==> config.mk <==
export PLATFORM = asap7
export DESIGN_NAME = product_bcd_converter
export DESIGN_NICKNAME = d
export VERILOG_FILES = /design/src/rtl/product_bcd_converter.sv
export SDC_FILE = /design/constraint.sdc
export NUM_CORES = 1
export LEC_CHECK = 0
export BUFFER_PORTS_ARGS = -buffer_cell BUFx4_ASAP7_75t_R
export CORE_ASPECT_RATIO = 1.2
export CORE_UTILIZATION = 40
export CORNER = BC
export DETAILED_ROUTE_END_ITERATION = 6
export GPL_TIMING_DRIVEN = 0
export PLACE_DENSITY = 0.58
export SYNTH_ARGS = -nofsm -noshare
export SYNTH_HDL_FRONTEND = slang
export SYNTH_SLANG_ARGS = --single-unit
==> constraint.sdc <==
# times in ps, capacitances in fF
create_clock -name clk -period 270 [get_ports clk]
set_input_delay 40.5 -clock clk [delete_from_list [all_inputs] [get_ports clk]]
set_output_delay 40.5 -clock clk [all_outputs]
set_load 3 [all_outputs]
==> src/rtl/product_bcd_converter.sv <==
// Sequential binary-to-BCD converter (shift-add-3), one shift step per clock.
// Converts the multiplier product into packed BCD digits behind a start/busy/done handshake.
module product_bcd_converter #(
    parameter int unsigned WIDTH  = 8,
    parameter int unsigned DIGITS = 3
) (
    input  logic                  clk,
    input  logic                  rst_n,
    input  logic                  start,
    input  logic [WIDTH-1:0]      bin_in,
    output logic                  busy,
    output logic                  done,
    output logic [4*DIGITS-1:0]   bcd_out
);

    localparam int unsigned BCD_W  = 4 * DIGITS;
    localparam int unsigned CNT_W  = $clog2(WIDTH + 1);
    localparam int unsigned STEP_W = BCD_W + WIDTH;

    // Elaboration-time guard: enough digits to hold the largest binary value.
    function automatic bit digits_sufficient(input int unsigned w, input int unsigned d);
        longint unsigned max_bin;
        longint unsigned cap;
        max_bin = (64'd1 << w) - 64'd1;
        cap     = 64'd1;
        for (int unsigned i = 0; i < d; i++) begin
            cap = cap * 64'd10;
        end
        return cap > max_bin;
    endfunction

    if (!digits_sufficient(WIDTH, DIGITS)) begin : g_bad_params
        $error("product_bcd_converter: DIGITS too small for WIDTH");
    end

    typedef enum logic [1:0] {
        IDLE  = 2'd0,
        SHIFT = 2'd1,
        DONE  = 2'd2
    } state_t;

    state_t              state_q;
    state_t              state_d;
    logic [WIDTH-1:0]    shreg_q;
    logic [WIDTH-1:0]    shreg_d;
    logic [BCD_W-1:0]    scratch_q;
    logic [BCD_W-1:0]    scratch_d;
    logic [CNT_W-1:0]    cnt_q;
    logic [CNT_W-1:0]    cnt_d;
    logic                busy_d;
    logic                done_d;
    logic [BCD_W-1:0]    bcd_d;
    logic [BCD_W-1:0]    adj;
    logic [STEP_W-1:0]   step;

    // Add-3 correction per digit (no carry between digits), then one left shift.
    always_comb begin
        adj = '0;
        for (int unsigned i = 0; i < DIGITS; i++) begin
            if (scratch_q[4*i +: 4] >= 4'd5) begin
                adj[4*i +: 4] = 4'(scratch_q[4*i +: 4] + 4'd3);
            end else begin
                adj[4*i +: 4] = scratch_q[4*i +: 4];
            end
        end
        step = {adj, shreg_q} << 1;
    end

    // Next-state and registered-output logic.
    always_comb begin
        state_d   = state_q;
        shreg_d   = shreg_q;
        scratch_d = scratch_q;
        cnt_d     = cnt_q;
        bcd_d     = bcd_out;
        busy_d    = 1'b0;
        done_d    = 1'b0;

        case (state_q)
            IDLE: begin
                if (start) begin
                    shreg_d   = bin_in;
                    scratch_d = '0;
                    cnt_d     = CNT_W'(WIDTH);
                    busy_d    = 1'b1;
                    state_d   = SHIFT;
                end
            end
            SHIFT: begin
                busy_d                = 1'b1;
                {scratch_d, shreg_d}  = step;
                cnt_d                 = cnt_q - CNT_W'(1);
                // Final shift: publish result so done and bcd_out appear together.
                if (cnt_q == CNT_W'(1)) begin
                    busy_d  = 1'b0;
                    done_d  = 1'b1;
                    bcd_d   = step[WIDTH +: BCD_W];
                    state_d = DONE;
                end
            end
            DONE: begin
                state_d = IDLE;
            end
            default: begin
                state_d = IDLE;
            end
        endcase
    end

    always_ff @(posedge clk or negedge rst_n) begin
        if (!rst_n) begin
            state_q   <= IDLE;
            shreg_q   <= '0;
            scratch_q <= '0;
            cnt_q     <= '0;
            busy      <= 1'b0;
            done      <= 1'b0;
            bcd_out   <= '0;
        end else begin
            state_q   <= state_d;
            shreg_q   <= shreg_d;
            scratch_q <= scratch_d;
            cnt_q     <= cnt_d;
            busy      <= busy_d;
            done      <= done_d;
            bcd_out   <= bcd_d;
        end
    end

endmodule
=== Word-level counts from Yosys, hierarchy flattened ===
Cells that the tools add are included.

* Bits of input ports: 11
* Register bits: 40
* Output and inout bits: 14
* Word-level logic and storage cells: 40

* Eq/ne operators: 4
* $lt $le $gt $ge: 3
* Reductions and logical operators: 5
* $add $sub $neg: 4
* Muxes and demuxes: 17

{| class="wikitable"
|+ Operators by type and width
! cell !! count
|-
| $pmux 12 s2 || 1
|-
| $pmux 8 s2 || 1
|-
| $ge 4x3->1 const B || 3
|-
| $mux 12 || 1
|-
| $mux 4 || 3
|-
| $add 4x2->4 const B || 2
|-
| $mux 8 || 1
|-
| $pmux 4 s2 || 1
|-
| $reduce_and 2->1 || 3
|-
| $eq 4x1->1 const B || 1
|-
| $mux 1 || 4
|-
| $mux 2 || 2
|-
| $ne 2x2->1 const B || 2
|-
| $pmux 2 s2 || 1
|-
| $sub 4x1->4 const B || 1
|-
| $add 3x2->3 const B || 1
|-
| $mux 3 || 1
|-
| $eq 2x1->1 const B || 1
|-
| $logic_not 2->1 || 1
|-
| $pmux 1 s2 || 1
|-
| $reduce_bool 2->1 || 1
|}

=== Longest topological paths before layout ===
Gate-level depths: netlist of run 1.

* Word-level depth: 3
* Gate-level depth with buffers: 6
* Gate-level depth less buffers: 5

=== Worst setup path after synthesis of run 1 ===
No wires, ideal clock.

* Kind: reg2reg
* Start: register cnt_q[1]
* End: register bcd_out[0]
* Library setup time: 14.7 ps
* Buffers on the path: 1
* Cell stages (with the launch flop): 6
* Arrival time: 151.8 ps
* Clock period less this slack: 166.5 ps
* Data required time: 255.3 ps
* Slack: 103.5 ps
* Cells stage by stage: DFFASRHQNx1 -> NAND2x2 -> OR5x2 -> INVx3 -> BUFx12f -> OA21x2

* Cells in the longest elaborated chain, start to end: 2

{| class="wikitable"
|+ Ends and longest elaborated chain
! item !! line !! text
|-
| start, declared || 48 || <nowiki>logic [CNT_W-1:0] cnt_q;</nowiki>
|-
| start signal, assigned || 123 || <nowiki>cnt_q <= cnt_d;</nowiki>
|-
| $eq 4x1->1 || 94 || <nowiki>if (cnt_q == CNT_W'(1)) begin</nowiki>
|-
| $reduce_and 2->1 (no line) || - ||
|-
| end signal, assigned || 118 || <nowiki>bcd_out <= '0;</nowiki>
|-
| end signal, assigned || 126 || <nowiki>bcd_out <= bcd_d;</nowiki>
|-
| end, declared || 13 || <nowiki>output logic [4*DIGITS-1:0] bcd_out</nowiki>
|}

No other way between the ends.
A chain may end at the register's enable or synchronous reset.

=== Final worst setup path of run 1 ===
Ends and elaborated chain as after synthesis.

==> summary.md, run 1 <==
| Metric | Value |
|---|---|
| Total global-route track usage | `5.61%` |
| Outcome | `finished clean` |
| Most numerous cell in the Yosys netlist | `DFFASRHQNx1` |
| Seq cells post-synth | `40` |
| Synthesized cell area | `29.5 sq um` |
| Vias | `1,923` |
| Avg Vias per Cell | `5.84` |
| RSZ-0062 raised after global routing | `false` |
| Grt total ovfl | `0` |
| # DRC | `0` |
| Area share of the largest cell type after synthesis | `51.4%` |
| Largest net degree at the start of global routing | `41` |
| Detail Placement HPWL | `about 370 microns` |
| CP Capture Type | `flop` |
| Max VDD drop | `0.00501 V` |
| Top area cells in the synthesized netlist | `DFFASRHQNx1, AOI21x1, OAI22x1` |
| Critical Path Fanout Max | `10` |
| Critical path, cell by cell | `NAND2x2 > OR5x2 > INVx3 > BUFx12f > OA21x2` |
| Post-route ant nets | `0` |
| CTS sink cnt | `40` |
| WL/cell | `1.50 microns` |
| Port buffer count | `24` |
| Final setup violation count | `0` |
| Initial Util | `41.3%` |
| Syn avg cell area | `0.155 sq um` |
| H-tree levels | `2` |
| Slowest CP cell | `DFFASRHQNx1` |
| Leakage | `approximately 0.017 uW` |
| Die Y | `11.4 microns` |
| Dpl cell area | `~36 sq um` |
| Total CTS buffers | `5` |
| Core box area | `71.4 sq um` |
| Max Cap Viol | `0` |
| Multi-input gate area | `around 12 sq um` |
| Area Growth Syn to Fin | `24.2%` |
| Synth unique cells | `30` |
| Layout fillers | `380` |
| Kind of start point of the critical path | `flop` |
| Antenna diodes | `0` |
| Synth async-reset ratio | `100%` |
| Cells after Synth | `190` |
| CTS Hold Bufs | `0` |
| Final GP Congestion | `a little over 0.5` |
| HP Class | `input pin to async pin` |
| DR pass1 iterations | `3` |
| CP required | `298 ps` |
| Vias in the first global route | `~1,800` |
| Sequential area share after synthesis | `51.4%` |
| Skew final | `4.04 ps` |
| Post-Place Cells | `around 320` |
| CTS tree | `done` |
| Synth warn | `1` |
| Register area | `15.2 sq um` |
| Post-synth top flop | `DFFASRHQNx1` |
| Cell area after layout | `approximately 37 sq um` |
| Cell taking the most area after synthesis | `DFFASRHQNx1` |
| Worst endpoint data arrival time | `209 ps` |
| Max-slew headroom | `77.8%` |
| Kind of critical path | `flop to flop` |
| CP max stage delay | `just under 60 ps` |
| Final Cycle Share | `66.9%` |
| Crit path buffers/inverters | `2` |
| Non-filler cells, final | `329` |
| Cell family with most CP delay | `flip-flops` |
| CTS clk-pin slew, worst paths | `26 ps` |
| Final #Nets | `271` |
| Core Rows | `34` |
| CTS Root Cell | `BUFx2` |
| CTS max path bufs | `2` |
| Ports | `25` |
| Commonest cells in the netlist | `DFFASRHQNx1, INVx1, AOI21x1` |
| Clock latency on the worst-skew pair | `a little under 40 ps` |
| First-pass GRT wire length | `829 microns` |
| Slew Viols, Final | `0` |
| Die Wd | `9.84 microns` |
| Initial DRC Count | `37` |
| PostCTS Resize Cnt | `0` |
| PwrDens | `34,500 nW/um^2` |
| Final total power | `between 1000 and 1500 uW` |
| Die area | `~110 sq um` |
| Fin Setup TNS | `0 ps` |
| Peak Freq | `5540 MHz` |
| Minimum clock period | `181 ps` |
| Worst Max-Slew Pin Slew | `71.0 ps` |
| Postcts setup bufs | `0` |
| Drt total wl | `493 microns` |
| Layout cell share with drive strength beyond 1 | `31.4%` |
| Final hold vios | `0` |
==> worst paths after layout <==
check | start | endpoint | slack, ps | depth (start not counted)
worst max-delay path | cnt_q[1] | bcd_out[0] | 89 | 5
worst min-delay path | rst_n | bcd_out[5] | 11 | 1
worst max register to register | cnt_q[1] | bcd_out[0] | 89 | 5
worst min register to register | shreg_q[1] | shreg_q[1] | 39 | 1
max in group asynchronous | rst_n | scratch_q[10] | 241 | 1
min in group clk | start | cnt_q[3] | 23 | 2
==> area by class of cell <==
cell class	instances	area share (%)
tap	68	5.41
inverter	27	3.38
multi-input combinational	112	32.8
tie	40	4.78
sequential	40	41.4
timing repair buffer	24	6.69
clock buffer	8	2.75
buffer	10	2.79
==> registers in the layout, summed over array words and instances, names as in the netlist <==
| register | cells |
|---|---|
| done | 1 |
| busy | 1 |
| state_q | 2 |
| bcd_out | 12 |
| shreg_q | 8 |
| scratch_q | 12 |
| cnt_q | 4 |
==> through the flow <==
| stage | hold WS [ps] | util (%) | worst slack, ps |
|---|---|---|---|
| final | 11.2 | 51.3 | 89.4 |
| after detailed placement | 38.7 | 49.9 | 92.5 |
| after global placement | 38.1 | 49.9 | 94.1 |
| after floorplan | 23.6 | - | 104 |
| after global routing | 9.49 | 51.3 | 82.8 |
| after CTS | 11.1 | 51.3 | 89.9 |
==> worst reg2reg max path, stage delays in order (launching register included) <==
cell,delay [ps]
DFFASRHQNx1,60
NAND2x2,11
OR5x2,49
INVx3,14
BUFx12f,17
OA21x2,19
==> kinds of logic (layout without fill, tap and decap cells) <==
kind of cell,count (synthesis),in the layout,share of synthesized area (%)
buffers and inverters,37,69,7.67
flip-flops,40,40,51.4
other,1,40,0.148
AO/OA/AOI/OAI,71,71,27.3
AND/OR/NAND/NOR,39,39,12.4
XOR/XNOR,2,2,1.09
==> cell usage in the layout (no fill, tap or decap), types with 2 or more instances in the layout <==
cell,count
AOI21x1,14
OA21x2,10
INVx3,2
BUFx12,2
AO32x1,3
AND4x1,2
AND3x1,3
OA211x2,10
BUFx2,11
DFFASRHQNx1,40
AO21x1,13
NAND2x1,11
OAI22x1,9
BUFx3,2
TIEHIx1,40
AND2x2,12
INVx1,25
OR3x1,4
OAI21x1,11
BUFx4,24
==> power by group <==
| part | switching [uW] | internal (uW) | total [uW] |
|---|---|---|---|
| clock | 73.3 | 91.7 | 165 |
| combinational | 316 | 329 | 645 |
| sequential | 97.0 | 359 | 456 |
==> routing by layer <==
layer	wire (microns)	global-route usage (%)
M2	190	12.3
M7	0	0
M4	32	1.90
M3	256	11.4
M6	0	0
M5	14	1.79
Power figures use the tool's default switching activity.
==> run 2, diff against run 1 <==
--- a/config.mk
+++ b/config.mk
@@ -11,7 +11,7 @@
 export CORNER = BC
 export DETAILED_ROUTE_END_ITERATION = 6
 export GPL_TIMING_DRIVEN = 0
-export PLACE_DENSITY = 0.58
+export PLACE_DENSITY = 0.6
 export SYNTH_ARGS = -nofsm -noshare
 export SYNTH_HDL_FRONTEND = slang
 export SYNTH_SLANG_ARGS = --single-unit
==> constraint.sdc (replaced) <==
# times in ps, capacitances in fF
create_clock -name clk -period 165 [get_ports clk]
set_input_delay 24.75 -clock clk [delete_from_list [all_inputs] [get_ports clk]]
set_output_delay 24.75 -clock clk [all_outputs]
set_load 3 [all_outputs]
==> run 2 against run 1 <==
Effect of this change: the run now ends with setup timing unresolved; global-route usage up 0.20 points; total power increased by 67%; first-iteration DRC count is 27% higher; sequential power is 63% higher; critical path type unchanged; wire length up 5.3%; final cell count is 4.0% higher; core utilization rose by 2.1 points; flip-flop and latch count unchanged.
==> summary.md, run 2 (synthesized netlist as in run 1, its figures left out) <==
| Metric | Value |
|---|---|
| Final GP Congestion | `between 0.5 and 0.6` |
| CTS clk-pin slew, worst paths | `26 ps` |
| Die area | `112 sq um` |
| Vias | `slightly above 2,000` |
| PwrDens | `roughly 55,000 nW/um^2` |
| Core box area | `71.4 sq um` |
| WL M4 | `~41 microns` |
| Worst Max-Slew Pin Slew | `76.1 ps` |
| Max Cap Viol | `0` |
| Post-route M2 wirelength | `195 microns` |
| Initial Util | `around 41%` |
| Minimum clock period | `169 ps` |
| CP required | `191 ps` |
| Max VDD drop | `0.00946 V` |
| Post-Place Cells | `321` |
| Die Wd | `roughly 10 microns` |
| Clock latency on the worst-skew pair | `38 ps` |
| Detail Placement HPWL | `366 microns` |
| Non-filler cells, final | `~340` |
| Kind of start point of the critical path | `flop` |
| Leakage | `0.0192 uW` |
| Reg-to-reg setup timing slack | `-4 ps` |
| Kind of critical path | `flop to flop` |
| HP Class | `input pin to async pin` |
| CTS sink cnt | `40` |
| Failing checks | `setup timing` |
| Post-route ant nets | `0` |
| Final hold vios | `0` |
| Skew final | `3.48 ps` |
| CTS max path bufs | `2` |
| Layout fillers | `414` |
| Outcome | `finished with violations` |
| Regs by FF count | `bcd_out: 12 flops, scratch_q: 12 flops, shreg_q: 8 flops` |
| Final Cycle Share | `102%` |
| Area Growth Syn to Fin | `29.3%` |
| Critical R2R Capture | `bcd_out[0]` |
| Initial DRC Count | `47` |
| DR pass1 iterations | `4` |
| Ports | `25` |
| Total CTS buffers | `5` |
| Drt total wl | `519 microns` |
| # DRC | `0` |
| Total global-route track usage | `5.81%` |
| Antenna diodes | `0` |
| Worst endpoint data arrival time | `about 200 ps` |
| H-tree levels | `2` |
| Grt total ovfl | `0` |
| RSZ-0062 raised after global routing | `true` |
| Vias in the first global route | `1,873` |
| Final setup violation count | `7` |
| CTS Root Cell | `BUFx2` |
| WL/cell | `1.52 microns` |
| Die Y | `11.4 microns` |
| R2R depth | `5` |
| Fin Setup TNS | `-17.5 ps` |
| Commonest cells after routing, fill and taps aside | `DFFASRHQNx1, TIEHIx1, INVx1, BUFx4, AOI21x1` |
| Final #Nets | `285` |
| Port buffer count | `24` |
| Peak Freq | `5920 MHz` |
| Final Util | `53.4%` |
| Core Rows | `34` |
| CTS tree | `done` |
| Max-slew headroom | `76.2%` |
| Layout cell share with drive strength beyond 1 | `35.0%` |
| First-pass GRT wire length | `around 850 microns` |
| R2r startpoint | `cnt_q[2]` |
| CP Capture Type | `flop` |
| Slew Viols, Final | `0` |
| Largest net degree at the start of global routing | `41` |
| Final worst slack | `-3.87 ps` |
| Avg Vias per Cell | `between 5 and 6` |
| Critical Path Fanout Max | `7` |
| Pre-CTS WS | `-11.0 ps` |
| M3 routed WL | `270 microns` |
[run 2: cell count changes in the layout (fill, tap and decap cells not counted)]
cell | previous run | this run
AND2x2 | 12 | 7
AND2x4 | 0 | 5
BUFx12 | 2 | 1
BUFx12f | 1 | 2
BUFx2 | 11 | 12
BUFx3 | 2 | 13
BUFx6f | 1 | 3
BUFx8 | 1 | 0
INVx1 | 25 | 24
INVx2 | 0 | 1
[run 2: how the worst max path moves through the flow]
stage                     from         end  slack, ps
detailed placement  state_q[0]        busy        -11
global route          cnt_q[2]  bcd_out[1]         -8
global placement    state_q[0]        busy        -11
CTS                   cnt_q[2]  bcd_out[0]         -6
floorplan             cnt_q[1]  bcd_out[0]          2
finish                cnt_q[2]  bcd_out[0]         -4
[run 2: worst max-delay path: stages (launching register included)]
cell and delay (ps):
DFFASRHQNx1 55, NAND2x2 10, OR5x2 44, INVx3 13
BUFx12f 15, OA21x2 15
[run 2: metrics by stage]
step	cell area (sq um)	power, uW	hold slack [ps]
3_5_place_dp	35.6	1820	38.4
4_1_cts	37.5	2090	7.38
5_1_grt	38.1	2190	5.86
3_3_place_gp	35.6	1810	38.1
6_report	38.1	2110	5.54
2_1_floorplan	31.2	1620	7.85
[run 2: final cells by class]
cell class	instances	area, sq um	share of cell area [%]
sequential	40	15.2	39.8
clock buffer	7	0.671	1.76
timing repair buffer	39	3.81	9.98
tap	68	1.98	5.20
inverter	27	1.25	3.29
tie	40	1.75	4.59
multi-input combinational	112	12.3	32.3
buffer	9	1.18	3.10
[run 2: timing repair]
action	CTS	global route
pin swaps	3	3
gates resized for setup	10	1
setup buffers	7	7
endpoints found under the setup margin	28	22
hold buffers	1	0
hold endpoints to repair	39	0
[run 2: report_power, final]
part           total, uW  switching [uW]  internal (uW)
Clock                204             114           89.6
Sequential           743             155            587
Combinational       1160             546            614
Total               2110             816           1290
[run 2: layer usage]
metal	global-route usage, %	part of all wire (%)	vias up
M3	12.0	52	92
M5	1.71	2.3	0
M7	0	0	-
M1	-	-	774
M2	12.4	38	1148
M6	0	0	0
M4	2.18	7.9	12
